$ cat src/rtl/ins_prefetch.sv
// Instruction prefetch buffer: streams sequential words ahead of the core into a
// small in-order FIFO, serves same-cycle hits, and flushes on non-sequential requests.
module ins_prefetch #(
  parameter int DEPTH   = 4,
  parameter int MAX_OUT = 2
) (
  input  logic        clk,
  input  logic        nrst,
  input  logic        exIns_ren,
  input  logic [31:0] exIns_addr,
  output logic        exIns_valid,
  output logic [31:0] exIns_in,
  output logic        mem_req,
  output logic [31:0] mem_addr,
  input  logic        mem_gnt,
  input  logic        mem_rvalid,
  input  logic [31:0] mem_rdata
);

  localparam int PW = $clog2(DEPTH);
  localparam int CW = $clog2(DEPTH + 1);
  localparam int IW = $clog2(MAX_OUT + 1);
  localparam int SW = CW + IW + 1;

  typedef enum logic {S_IDLE, S_RUN} state_t;

  state_t        r_state;
  logic [31:0]   r_fetch_addr;
  logic [31:0]   r_head_addr;
  logic [31:0]   r_fifo [DEPTH];
  logic [PW-1:0] r_wptr;
  logic [PW-1:0] r_rptr;
  logic [CW-1:0] r_count;
  logic [IW-1:0] r_inflight;
  logic [IW-1:0] r_drop_cnt;

  logic [31:0]   w_addr;
  logic          w_run;
  logic          w_match;
  logic          w_flush;
  logic          w_rsp;
  logic          w_keep;
  logic          w_empty;
  logic          w_bypass;
  logic          w_pop;
  logic          w_hit;
  logic          w_push;
  logic [SW-1:0] w_credit;
  logic          w_req;
  logic          w_gnt;

  assign w_addr   = {exIns_addr[31:2], 2'b00};
  assign w_run    = (r_state == S_RUN);
  assign w_match  = w_run & exIns_ren & (w_addr == r_head_addr);
  assign w_flush  = w_run & exIns_ren & (w_addr != r_head_addr);

  // Responses with nothing outstanding (e.g. from before reset) are ignored.
  assign w_rsp    = mem_rvalid & (r_inflight != '0);
  assign w_keep   = w_rsp & (r_drop_cnt == '0) & ~w_flush;
  assign w_empty  = (r_count == '0);
  assign w_bypass = w_match & w_empty & w_keep;
  assign w_pop    = w_match & ~w_empty;
  assign w_hit    = w_pop | w_bypass;
  assign w_push   = w_keep & ~w_bypass;

  // Live requests (not destined to be dropped) reserve a FIFO slot, so it never overflows.
  assign w_credit = SW'(r_count) + SW'(r_inflight) - SW'(r_drop_cnt);
  assign w_req    = w_run & ~w_flush & (r_inflight < IW'(MAX_OUT)) & (w_credit < SW'(DEPTH));
  assign w_gnt    = w_req & mem_gnt;

  assign exIns_valid = w_hit;
  assign exIns_in    = w_pop ? r_fifo[r_rptr] : (w_bypass ? mem_rdata : 32'd0);
  assign mem_req     = w_req;
  assign mem_addr    = r_fetch_addr;

  // Data storage carries no reset; occupancy is tracked by the pointers and count.
  always_ff @(posedge clk) begin
    if (w_push) begin
      r_fifo[r_wptr] <= mem_rdata;
    end
  end

  always_ff @(posedge clk) begin
    if (nrst) begin
      r_state      <= S_IDLE;
      r_fetch_addr <= 32'd0;
      r_head_addr  <= 32'd0;
      r_wptr       <= '0;
      r_rptr       <= '0;
      r_count      <= '0;
      r_inflight   <= '0;
      r_drop_cnt   <= '0;
    end else begin
      case (r_state)
        S_IDLE: begin
          if (exIns_ren) begin
            r_state      <= S_RUN;
            r_fetch_addr <= w_addr;
            r_head_addr  <= w_addr;
          end
        end
        S_RUN: begin
          if (w_flush) begin
            // Everything still outstanding after this cycle belongs to the old stream.
            r_fetch_addr <= w_addr;
            r_head_addr  <= w_addr;
            r_wptr       <= '0;
            r_rptr       <= '0;
            r_count      <= '0;
            r_inflight   <= r_inflight - IW'(w_rsp);
            r_drop_cnt   <= r_inflight - IW'(w_rsp);
          end else begin
            if (w_gnt) begin
              r_fetch_addr <= r_fetch_addr + 32'd4;
            end
            if (w_hit) begin
              r_head_addr <= r_head_addr + 32'd4;
            end
            if (w_push) begin
              r_wptr <= r_wptr + PW'(1);
            end
            if (w_pop) begin
              r_rptr <= r_rptr + PW'(1);
            end
            if (w_push && !w_pop) begin
              r_count <= r_count + CW'(1);
            end else if (w_pop && !w_push) begin
              r_count <= r_count - CW'(1);
            end
            r_inflight <= r_inflight + IW'(w_gnt) - IW'(w_rsp);
            if (w_rsp && (r_drop_cnt != '0)) begin
              r_drop_cnt <= r_drop_cnt - IW'(1);
            end
          end
        end
        default: r_state <= S_IDLE;
      endcase
    end
  end

endmodule

$ cat config.mk
export PLATFORM = asap7
export DESIGN_NAME = ins_prefetch
export DESIGN_NICKNAME = d
export VERILOG_FILES = /design/src/rtl/ins_prefetch.sv
export SDC_FILE = /design/constraint.sdc
export NUM_CORES = 1
export LEC_CHECK = 0
export BUFFER_PORTS_ARGS = -buffer_cell BUFx2_ASAP7_75t_R
export CAP_MARGIN = 20
export CORE_MARGIN = 0.5
export CORE_UTILIZATION = 45
export CORNER = BC
export DETAILED_ROUTE_END_ITERATION = 6
export PLACE_DENSITY = 0.7
export SLEW_MARGIN = 10
export SYNTH_ARGS = -nofsm -noshare
export SYNTH_HDL_FRONTEND = slang
export SYNTH_SLANG_ARGS = --single-unit
$ cat constraint.sdc
# times in ps, capacitances in fF
create_clock -name clk -period 370 [get_ports clk]
set_input_delay 18.5 -clock clk [delete_from_list [all_inputs] [get_ports clk]]
set_output_delay 18.5 -clock clk [all_outputs]
set_load 5 [all_outputs]
; After elaboration in Yosys (flattened, before gate mapping)
; Memories as Yosys holds them, arrays and structs flattened. A register that Yosys moved wholly into a read port is not among the register bits.
; Index checks and enable logic that the tools add are counted.
; Widths: inputs -> output; s select.
[totals]
wordCells = 91
memories = 1
reg_bits = 76
ramBits = 128
out_inout_bits = 66
[mem_list]
columns = name, depth, width, rd, rd_clocked_by_memory_dff, write_ports, line
row1 = r_fifo, 4, 32, 1, 1, 1, 30  ; logic [31:0] r_fifo [DEPTH];
[op_classes]
n_bitwise = 19
n_eq_ne = 5
muxes = 25
n_addsub = 12
n_lt_le_gt_ge = 2
n_reduce_logical = 19
[op_table]
columns = cell, n
row1 = $mux 32, 7
row2 = $pmux 32 s2, 2
row3 = $add 32x3->32 const B, 2
row4 = $eq 32x32->1, 1
row5 = $ne 32x32->1, 1
row6 = $mux 2, 9
row7 = $and 1x1->1, 14
row8 = $reduce_and 2->1, 6
row9 = $reduce_bool 2->1, 5
row10 = $mux 3, 3
row11 = $lt 6x3->1 const B, 1
row12 = $sub 4x2->5, 1
row13 = $add 2x1->2 const B, 2
row14 = $add 3x2->4, 1
row15 = $mux 1, 4
row16 = $not 1->1, 4
row17 = $sub 2x1->2, 2
row18 = $add 3x1->3 const B, 1
row19 = $logic_and 1x1->1, 3
row20 = $logic_not 3->1, 1
row21 = $ne 3x1->1 const B, 1
row22 = $ne 3x2->1 const B, 1
row23 = $reduce_bool 3->1, 1
row24 = $sub 3x1->3 const B, 1
row25 = 7 further kinds, 8

; Depth between registers and ports, before layout
; Gate-level depths: netlist (run 1).
[depth]
depth_word = 12
mapped_depth = 10

; Worst setup path after synthesis (run 1)
; Ideal clock, no wire load.
[synth_path]
path_type = register -> register
startpoint = reg r_drop_cnt[1]
endpoint = reg r_fetch_addr[23], in the netlist mem_addr[23]
t_arrival_ps = 276.0
required_ps = 359.9
path_stages_with_launch = 10
period_less_slack_ps = 286.1
path_buffers = 1
path_slack_ps = 83.9
path_cell_list = DFFHQNx1 > INVx1 > FAx1 > OA21x2 > AO21x1 > XNOR2x2 > OR4x1 > BUFx2 > OA221x2 > OA211x2
[synth_via]
elab_chain_len = 6
[synth_rtl]
columns = item, line
row1 = from (decl), 35  ; logic [IW-1:0] r_drop_cnt;
row2 = from (signal assigned), 111  ; r_drop_cnt <= r_inflight - IW'(w_rsp);
row3 = from (signal assigned), 132  ; r_drop_cnt <= r_drop_cnt - IW'(1);
row4 = $sub 4x2->5, 67  ; assign w_credit = SW'(r_count) + SW'(r_inflight) - SW'(r_drop_cnt);
row5 = $lt 6x3->1, 68  ; assign w_req = w_run & ~w_flush & (r_inflight < IW'(MAX_OUT)) & (w_credit < SW'(DEPTH));
row6 = $and 1x1->1, 68
row7 = $and 1x1->1, 69  ; assign w_gnt = w_req & mem_gnt;
row8 = $ne 3x1->1 (no line), --
row9 = $reduce_and 2->1 (no line), --
row10 = to (signal assigned), 98  ; r_fetch_addr <= w_addr;
row11 = to (signal assigned), 105  ; r_fetch_addr <= w_addr;
row12 = to (signal assigned), 114  ; r_fetch_addr <= r_fetch_addr + 32'd4;
row13 = to (decl), 28  ; logic [31:0] r_fetch_addr;
; Every way passes these cells.
; A chain may end at the register's enable or synchronous reset.

; Worst setup path in the final report (run 1)
[layout_path]
startpoint = reg r_head_addr[26]
endpoint = out exIns_in[23]
[layout_via]
elab_chain_len = 7
elab_cells_between_ends = 11
classes_between = eq/ne: 2 / mux: 2 / bitwise: 7
[layout_rtl]
columns = item, line
row1 = from (decl), 29  ; logic [31:0] r_head_addr;
row2 = from (signal assigned), 99  ; r_head_addr <= w_addr;
row3 = from (signal assigned), 106  ; r_head_addr <= w_addr;
row4 = from (signal assigned), 117  ; r_head_addr <= r_head_addr + 32'd4;
row5 = $ne 32x32->1, 55  ; assign w_flush = w_run & exIns_ren & (w_addr != r_head_addr);
row6 = $and 1x1->1, 55
row7 = $not 1->1, 59  ; assign w_keep = w_rsp & (r_drop_cnt == '0) & ~w_flush;
row8 = $and 1x1->1, 59
row9 = $and 1x1->1, 61  ; assign w_bypass = w_match & w_empty & w_keep;
row10 = $mux 32, 72  ; assign exIns_in = w_pop ? r_fifo[r_rptr] : (w_bypass ? mem_rdata : 32'd0);
row11 = $mux 32 *, 72
row12 = to (decl), 12  ; output logic [31:0] exIns_in,
; Mark *: on every way between the ends. The rest lies on a longest branch, timed or not.

==> results.tsv, run 1 <==
metric	value	unit
status	completed	
yosysWarnings	1	
critPathTopFamily	simple AND/OR/NAND/NOR gates	
grt_pass1_wl	6.36	mm
yosysSeqAreaShare	34.7	%
synthDistinctLibCells	42	
worst_path_max_delay_cell	DFFHQNx1	
die_area	417	sq um
die_x	20.4	um
coreArea	371	sq um
clock_path_buffers	3	
synthSimpleGateAreaFrac	23.7	%
power_density	11500	nW/um^2
ys_ff_latch	202	
endpoint_kind	output port	
fin_crit_sh	97.5	%
worstPathArrival	342	ps
synth-main-ff-cell	DFFHQNx1	
syn_avg_cell_area	0.122	sq um
num-fill-cells	1871	
critPathMaxFanout	33	
critPathKind	register to output port	
num_vias	14300	
critPathMostFrequentCell	OR4x1	
slowest_delay	47	ps
yosys.area.top_type	DFFHQNx1	
drtIter0Drc	358	
maxCapViolations	0	
relSlewSlack	49.6	%
io_pins	135	
diodes	0	
viasPerCell	7.57	
synth_comb_area_leader	compound AO/OA/AOI/OAI gates	
max_freq	2.77	GHz
final_nets	1799	
clock_skew	7.39	ps
path_cells	XNOR2x2 > OR4x1 > OR2x2 > OR4x1 > NOR2x1 > AND3x1 > BUFx6f > AO32x1 > BUFx2	
setup_viol	0	
grt-ovfl-total	0	
hold_viol_final	0	
worstSetupStartpointType	register	
firstDrtPassIters	4	
synth_top_area_share	34.7	%
synthTopCellsByArea	DFFHQNx1 (35%), NAND2x1 (9.8%), OA21x2 (8.7%)	
setup_tns	0	ps
syn_inst	1389	
die_height	20.4	um
syn_to_final_growth	20.8	%
grt_start_max_net_pins	45	
syn-cell-area	170	sq um
synth_compound_area_share	29.3	%
grt_pass1_vias	12800	
insertion_delay	75	ps
synth.most_common_cell	DFFHQNx1	
ir_drop	2.87	mV
gp_congestion	0.574	
p_leak	137	nW
yosys.area_share.xor_xnor	3.78	%
final_cells	1888	
min-delay-path-class	primary input to register	
wl_per_cell	2.16	um
dp.cells	1590	
clk_pin_slew_worst_paths	13	ps
cts_sinks	202	
drc	0	
ant_nets	0	
cts_root_buf	BUFx4	
layout-drive-gt1-share	45.6	%
rows	71	
wirelength	4.08	mm
crit_required	352	ps
synth_commonest_cells	DFFHQNx1 (202), NAND2x1 (191), OA21x2 (144)	
crit_buf_inv	2	
start_util	45.8	%
layout_min_cycle_time	361	ps
grt_use_total	11.7	%
port_buffers	130	
synthArstFlopShare	0	%
slew_viol_final	0	
h-tree-depth	1	
synth_fa_ha_area_share	0.241	%
tightest_slew	161	ps
dpl.hpwl	2.56	mm
cts_tree	built	
rsz0062_at_grt	false	
numCtsBuffers	25	
[per-layer routing]
layer  GRT usage, %  vias up  share of wire (%)  wire length, um
M4             2.14      132                 12              480
M3             23.6     1004                 48             1960
M7                0        -                  0                0
M2             28.2     7605                 37             1500
M5             2.91        0                3.4              139
M1                -     5543                  -                -
M6                0        0                  0                0
[final timing paths]
path | start | endpoint | slack, ps | depth (start not counted)
max | r_head_addr[26] | exIns_in[23] | 9 | 9
min | mem_rdata[11] | r_fifo[2][11] | 3 | 5
max reg2reg | r_head_addr[27] | r_head_addr[13] | 49 | 7
min reg2reg | r_fifo[0][0] | r_fifo[0][0] | 45 | 2
[stage by stage]
stage / setup slack (ps) / util, % / hold WS (ps) / instance area [sq um] / total power [mW]
2_1_floorplan: 83.9 / - / 24.1 / 170 / 1.48
3_3_place_gp: 48.6 / 48.4 / 40.3 / 179 / 1.55
3_5_place_dp: 45.7 / 48.4 / 40.2 / 179 / 1.55
4_1_cts: 0.461 / 54.9 / 0.328 / 204 / 2.36
5_1_grt: 0.216 / 55.3 / 0.395 / 205 / 2.42
6_report: 9.32 / 55.3 / 3.04 / 205 / 2.36
[where the power goes]
group	leakage [nW]	switching, mW	total [mW]	internal, mW
clock network	5.58	0.317	0.753	0.436
logic	102	0.230	0.561	0.330
registers	29.3	0.0730	1.05	0.973
total	137	0.620	2.36	1.74
[repair_timing]
| item | in CTS | in global routing |
|---|---|---|
| pin swaps | 0 | 10 |
| hold endpoints to repair | 195 | 9 |
| endpoints found under the setup margin | 33 | 33 |
| hold buffers | 233 | 6 |
| setup buffers | 5 | 9 |
| resized for setup | 13 | 7 |
[final cells by class]
type                    count  area, sq um  area share [%]
clock inverters             2        0.175          0.0853
well taps                 142         4.14            2.02
inverters                 135         5.90            2.88
multi-input cells         942         97.0            47.3
repair buffers            420         32.1            15.7
clock buffers              43         6.46            3.15
tie cells                   2       0.0875          0.0427
flip-flops and latches    202         59.2            28.9
[state kept, by name, summed over array words and instances (netlist names), named ones only]
signal       count
r_state          1
r_fifo         128
r_wptr           2
r_count          3
r_head_addr     30
r_drop_cnt       2
r_rptr           2
mem_addr        30
r_inflight       2
[cell usage in the layout, fill, tap and decap left out, drive strengths merged, types with 3 or more instances in the layout]
cell type | Yosys | final
AO221 | 4 | 4
OR2 | 31 | 31
AOI221 | 5 | 5
AO21 | 119 | 119
OR3 | 46 | 46
AND5 | 6 | 6
AND2 | 19 | 19
BUF | 109 | 463
AO32 | 87 | 87
OA31 | 3 | 3
XOR2 | 12 | 12
AND4 | 5 | 5
AND3 | 35 | 35
OAI21 | 10 | 10
OR4 | 25 | 25
NOR2 | 67 | 67
XNOR2 | 28 | 28
OA21 | 144 | 144
AOI21 | 11 | 11
OR5 | 11 | 11
OA211 | 60 | 60
OAI22 | 3 | 3
INV | 135 | 137
AOI211 | 4 | 4
DFFHQN | 202 | 202
NOR3 | 4 | 4
NAND2 | 191 | 191
[logic make-up after synthesis]
group / Yosys count
AOI/OAI and AO/OA: 459
other: 1
buffers and inverters: 244
adders and majority gates: 2
DFF: 202
xor gates and xnor gates: 40
and+or+nand+nor: 441
[worst min-delay path, cell delays in order]
cell and delay [ps]:
BUFx2 10, BUFx2 12, BUFx2 13, BUFx2 16, OA21x2 17
(Power assumes the default switching activity.)
==> run 2: changes to the inputs <==
==> constraint.sdc (replaced) <==
# times in ps, capacitances in fF
create_clock -name clk -period 370 [get_ports clk]
set_input_delay 18.5 -clock clk [delete_from_list [all_inputs] [get_ports clk]]
set_output_delay 18.5 -clock clk [all_outputs]
set_load 10 [all_outputs]
==> results.tsv, run 2 (synthesized netlist as in run 1, its figures left out) <==
metric	value	unit	change
status	completed		
ant_nets	0		unchanged
ir_drop	3.65	mV	+27%
critPathKind	register to output port		
wl_per_cell	2.19	um	+1.1%
start_util	45.8	%	unchanged
crit_start	r_head_addr[15]		
clock_path_buffers	3		unchanged
worst_path_max_delay_cell	DFFHQNx2		
relSlewSlack	51.2	%	+1.5 points
cts_root_buf	BUFx4		
firstDrtPassIters	4		unchanged
port_buffers	130		unchanged
grt_pass1_wl	6.39	mm	+0.57%
insertion_delay	74	ps	-2 ps
setup_viol	0		unchanged
die_x	20.4	um	unchanged
crit_buf_inv	2		unchanged
wirelength	4.15	mm	+1.5%
ff2ff_path_depth	9		+2
clk_pin_slew_worst_paths	13	ps	about the same
slew_viol_final	0		unchanged
cts_tree	built		
layout-drive-gt1-share	45.9	%	+0.22 points
dpl.hpwl	2.52	mm	-1.5%
numCtsBuffers	25		unchanged
rsz0062_at_grt	true		
diodes	0		unchanged
hold_end	r_state		
worstSetupStartpointType	register		
cts_sinks	202		unchanged
endpoint_kind	output port		
max_freq	2.73	GHz	-1.7%
drc	0		unchanged
maxCapViolations	0		unchanged
regToRegStartpoint	r_head_addr[2]		
largest_register_ffs	128		unchanged
reg2reg_to	r_head_addr[30]		
fin_hold_ws	2.76	ps	-0.281 ps
die_height	20.4	um	unchanged
crit_required	352	ps	about the same
hold_viol_final	0		unchanged
largest-register	r_fifo		
viasPerCell	7.64		+0.93%
grt_start_max_net_pins	65		+44%
slowest_delay	49	ps	+2 ps
drtIter0Drc	402		+12%
p_leak	141	nW	+2.6%
rows	71		unchanged
grt_pass1_vias	13000		+1.0%
grt-ovfl-total	0		unchanged
final_common_cell	BUFx2		
worstPathArrival	348	ps	+6 ps
num_vias	14500		+1.3%
gp_congestion	0.592		+3.2%
clock_skew	5.56	ps	-1.84 ps
num-fill-cells	1839		-1.7%
grt_use_total	11.7	%	+0.018 points
h-tree-depth	1		unchanged
io_pins	135		unchanged
dp.cells	1584		-0.38%
tightest_slew	156	ps	-4.89 ps
regToRegSetupSlack	46	ps	-3 ps
final_cells	1895		+0.37%
power_density	11500	nW/um^2	about the same
critPathMaxFanout	32		-3.0%
final_nets	1806		+0.39%
hold_depth	4		-1
syn_to_final_growth	22.1	%	
min-delay-path-class	primary input to register		
min_from	exIns_ren		
critPathMostFrequentCell	OR4x1		
die_area	417	sq um	unchanged
critPathTopFamily	simple AND/OR/NAND/NOR gates		
coreArea	371	sq um	unchanged
most-common-layout-cells	BUFx2 (344), NAND2x1 (191), DFFHQNx1 (185), OA21x2 (144), INVx1 (135)		
fin_crit_sh	99.2	%	+1.7 points
path_cells	XNOR2x2 > OR4x1 > OR2x2 > OR4x1 > NOR2x1 > BUFx3 > AO32x1 > BUFx6f		
layout_min_cycle_time	367	ps	+6.18 ps
run 2: changes by cell type in the layout (fill, tap and decap cells not counted):
cell,delta
BUFx3,+12
INVx6,+1
BUFx4f,+17
BUFx2,-31
INVx3,-1
BUFx10,+1
BUFx6f,+8
run 2: worst max path at each step:
stage,slack (ps),depth (start not counted),end
3_5_place_dp,51,8,r_fifo[3][3]
2_1_floorplan,77,9,exIns_in[22]
6_report,3,8,exIns_in[28]
3_3_place_gp,52,8,r_fifo[3][7]
4_1_cts,2,9,exIns_in[28]
5_1_grt,-6,9,exIns_in[2]
run 2: worst reg2reg max path, delay by kind of cell, from the launching register on:
| kind | cells | stage delay, ps |
|---|---|---|
| AOI/OAI and AO/OA | 2 | 34 |
| buffers and inverters | 2 | 38 |
| DFF | 1 | 45 |
| and+or+nand+nor | 5 | 200 |
run 2: repair_timing:
action | CTS | global route
endpoints found under the hold margin | 195 | 12
resized for setup | 39 | 54
setup endpoints to repair | 34 | 34
setup buffers | 11 | 14
pin swaps | 0 | 22
hold buffers | 237 | 4
run 2: per-layer routing:
metal | part of all wire (%) | wire [um] | vias up | track usage [%]
M7 | 0 | 0 | - | 0
M5 | 2.9 | 121 | 0 | 2.20
M1 | - | - | 5557 | -
M6 | 0 | 0 | 0 | 0
M2 | 37 | 1520 | 7798 | 27.7
M4 | 11 | 447 | 138 | 2.27
M3 | 50 | 2060 | 978 | 24.5
run 2: metrics by stage:
stage | utilization, % | TNS (ps) | worst slack [ps] | power (mW) | area [sq um]
4_1_cts | 55.1 | 0 | 1.89 | 2.38 | 204
3_5_place_dp | 48.2 | 0 | 51.2 | 1.57 | 179
3_3_place_gp | 48.2 | 0 | 52.5 | 1.57 | 179
6_report | 55.9 | 0 | 3.14 | 2.38 | 207
2_1_floorplan | - | 0 | 77.2 | 1.50 | 170
5_1_grt | 55.9 | -90.1 | -5.81 | 2.45 | 207
run 2: area by class of cell:
type / instances / area (sq um) / share of cell area [%]
clock buffer: 43 / 6.46 / 3.12
clock inverter: 2 / 0.219 / 0.106
inverter: 135 / 5.90 / 2.85
multi-input combinational: 942 / 97.0 / 46.8
sequential: 202 / 59.2 / 28.6
tap: 142 / 4.14 / 2.00
tie: 2 / 0.0875 / 0.0422
timing repair buffer: 427 / 34.3 / 16.5
run 2: power breakdown:
| group | leakage (nW) | switching, mW | internal (mW) |
|---|---|---|---|
| clock network | 5.63 | 0.316 | 0.437 |
| registers | 29.3 | 0.0717 | 0.973 |
| logic | 106 | 0.252 | 0.333 |
==> run 3: changes to the inputs <==
==> constraint.sdc (replaced) <==
# times in ps, capacitances in fF
create_clock -name clk -period 450 [get_ports clk]
set_input_delay 45 -clock clk [delete_from_list [all_inputs] [get_ports clk]]
set_output_delay 45 -clock clk [all_outputs]
set_load 10 [all_outputs]
==> results.tsv, run 3 (synthesized netlist as in run 1, its figures left out) <==
metric	value	unit	change
dp.cells	1574		-0.63%
setup_viol	0		unchanged
ant_nets	0		unchanged
die_x	20.4	um	unchanged
stdcell_area	190	sq um	-8.4%
setup_tns	0	ps	unchanged
most-common-layout-cells	BUFx2 (209), DFFHQNx1 (201), NAND2x1 (191), OA21x2 (144), INVx1 (135)		
switching_power	512	uW	-20%
tightest_slew	173	ps	+17.1 ps
top_usage_layer	M2		
layout_min_cycle_time	424	ps	
port_buffers	130		unchanged
maxCapViolations	0		unchanged
diodes	0		unchanged
rsz0062_at_grt	false		
cts_resized	0		-100%
globalRoutem4Util	1.88	%	-0.39 points
worstSetupStartpointType	register		
ir_drop	2.82	mV	-23%
die_height	20.4	um	unchanged
use_m2	26.3	%	-1.4 points
postPlaceCellArea	177	sq um	-0.69%
syn_to_final_growth	11.9	%	
cts_sinks	202		unchanged
fin_hold_ws	3.53	ps	+0.765 ps
coreArea	371	sq um	unchanged
grt_use_total	11.0	%	-0.71 points
p_comb_share	21.8	%	-2.7 points
drtIter0Drc	414		+3.0%
status	completed		
endpoint	exIns_in[19]		
clk_pin_slew_worst_paths	12	ps	about the same
largest_register_ffs	128		unchanged
grt_start_max_net_pins	68		+4.6%
endpoint_kind	output port		
relSlewSlack	45.8	%	-5.4 points
h-tree-depth	1		unchanged
drc	0		unchanged
numCtsBuffers	26		+4.0%
final_common_cell	BUFx2		
die_area	417	sq um	unchanged
regToRegStartpoint	r_head_addr[2]		
wl_m2	1.45	mm	-4.7%
reg2reg_to	r_head_addr[5]		
slew_viol_final	0		unchanged
firstDrtPassIters	4		unchanged
io_pins	135		unchanged
power_density	10200	nW/um^2	-11%
num-fill-cells	1906		+3.6%
clock_power_share	33.6	%	+2.0 points
netSwitchingFraction	26.5	%	-0.40 points
grt_pass1_wl	5.96	mm	-6.8%
wirelength	3.87	mm	-6.6%
place_worst_setup_slack	100	ps	+48.9 ps
worstPathArrival	379	ps	+31 ps
cts_tree	built		
viasPerCell	7.92		+3.7%
multiInputGateArea	96.8	sq um	-0.18%
fin_total_pwr	1.93	mW	-19%
utilization	51.2	%	-4.7 points
setup_ws	25.7	ps	+22.6 ps
max_freq	2.36	GHz	
clock_skew	5.66	ps	+0.107 ps
fin_crit_sh	94.3	%	
wl_m3	1.92	mm	-6.5%
rows	71		unchanged
wl_per_cell	2.29	um	+4.6%
p_seq_share	44.6	%	+0.8 points
largest-register	r_fifo		
critPathKind	register to output port		
grt_pass1_vias	12000		-7.7%
cts_root_buf	BUFx4		
dpl.hpwl	2.47	mm	-2.1%
layout-drive-gt1-share	37.7	%	-8.2 points
clock_path_buffers	3		unchanged
routed-wl-m4	403	um	-9.8%
insertion_delay	74	ps	about the same
final_nets	1602		-11%
num_vias	13400		-7.4%
min_from	exIns_ren		
gp_congestion	0.583		-1.5%
final_cells	1692		-11%
final-seq-area	58.9	sq um	-0.39%
regToRegSetupSlack	100	ps	+55 ps
p_leak	124	nW	-12%
grt-ovfl-total	0		unchanged
hold_viol_final	0		unchanged
start_util	45.8	%	unchanged
critPathMaxFanout	33		+3.1%
ff2ff_path_depth	7		-2
use_m3	23.0	%	-1.6 points
crit_start	r_head_addr[2]		
min-delay-path-class	primary input to register		
p_int	1.42	mW	-18%
crit_required	405	ps	+54 ps
## run 3: cell types whose count changed in the layout (fill, tap and decap cells not counted), sizes merged
cell and delta:
INV -2, BUF -202, CKINVDC +1
## run 3: timing repair
action	4_1_cts	5_1_grt
setup endpoints to repair	0	0
hold endpoints to repair	138	40
setup buffers	0	0
hold buffers	59	12
## run 3: layout make-up
| cell class | count | area share [%] |
|---|---|---|
| clock buffers | 46 | 3.68 |
| clock inverters | 1 | 0.169 |
| inverters | 135 | 3.11 |
| multi-input cells | 942 | 51.0 |
| flip-flops and latches | 202 | 31.0 |
| well taps | 142 | 2.18 |
| tie cells | 2 | 0.0461 |
| repair buffers | 222 | 8.81 |
## run 3: critical path: stages (launching register included)
cell,delay [ps]
DFFHQNx1,59
XNOR2x2,32
OR4x1,30
OR2x2,22
OR4x1,33
NOR2x1,12
AND3x1,19
BUFx3,32
AO32x1,29
BUFx2,27
## run 3: power by group through the flow
stage / combinational, mW / sequential, mW / clock, mW
2_1_floorplan: 0.356 / 0.876 / 0
3_3_place_gp: 0.404 / 0.883 / 0
3_5_place_dp: 0.405 / 0.883 / 0
4_1_cts: 0.418 / 0.862 / 0.656
5_1_grt: 0.439 / 0.866 / 0.678
6_report: 0.422 / 0.862 / 0.650
## run 3: how the worst min path moves through the flow
stage          slack (ps)  depth (start not counted)       endpoint
2_1_floorplan          44                          2   r_fifo[0][0]
3_3_place_gp           45                          2  r_fifo[0][30]
3_5_place_dp           45                          2  r_fifo[0][12]
4_1_cts              0.04                          3  r_fifo[1][11]
5_1_grt               0.1                          3   r_fifo[0][9]
6_report                4                          2        r_state
## run 3: routing by layer
layer  vias up  part of all wire, %
M7           -                    0
M1        5150                    -
M2        7322                   37
M4         116                   10
M6           0                    0
M3         815                   50
M5           0                  2.6
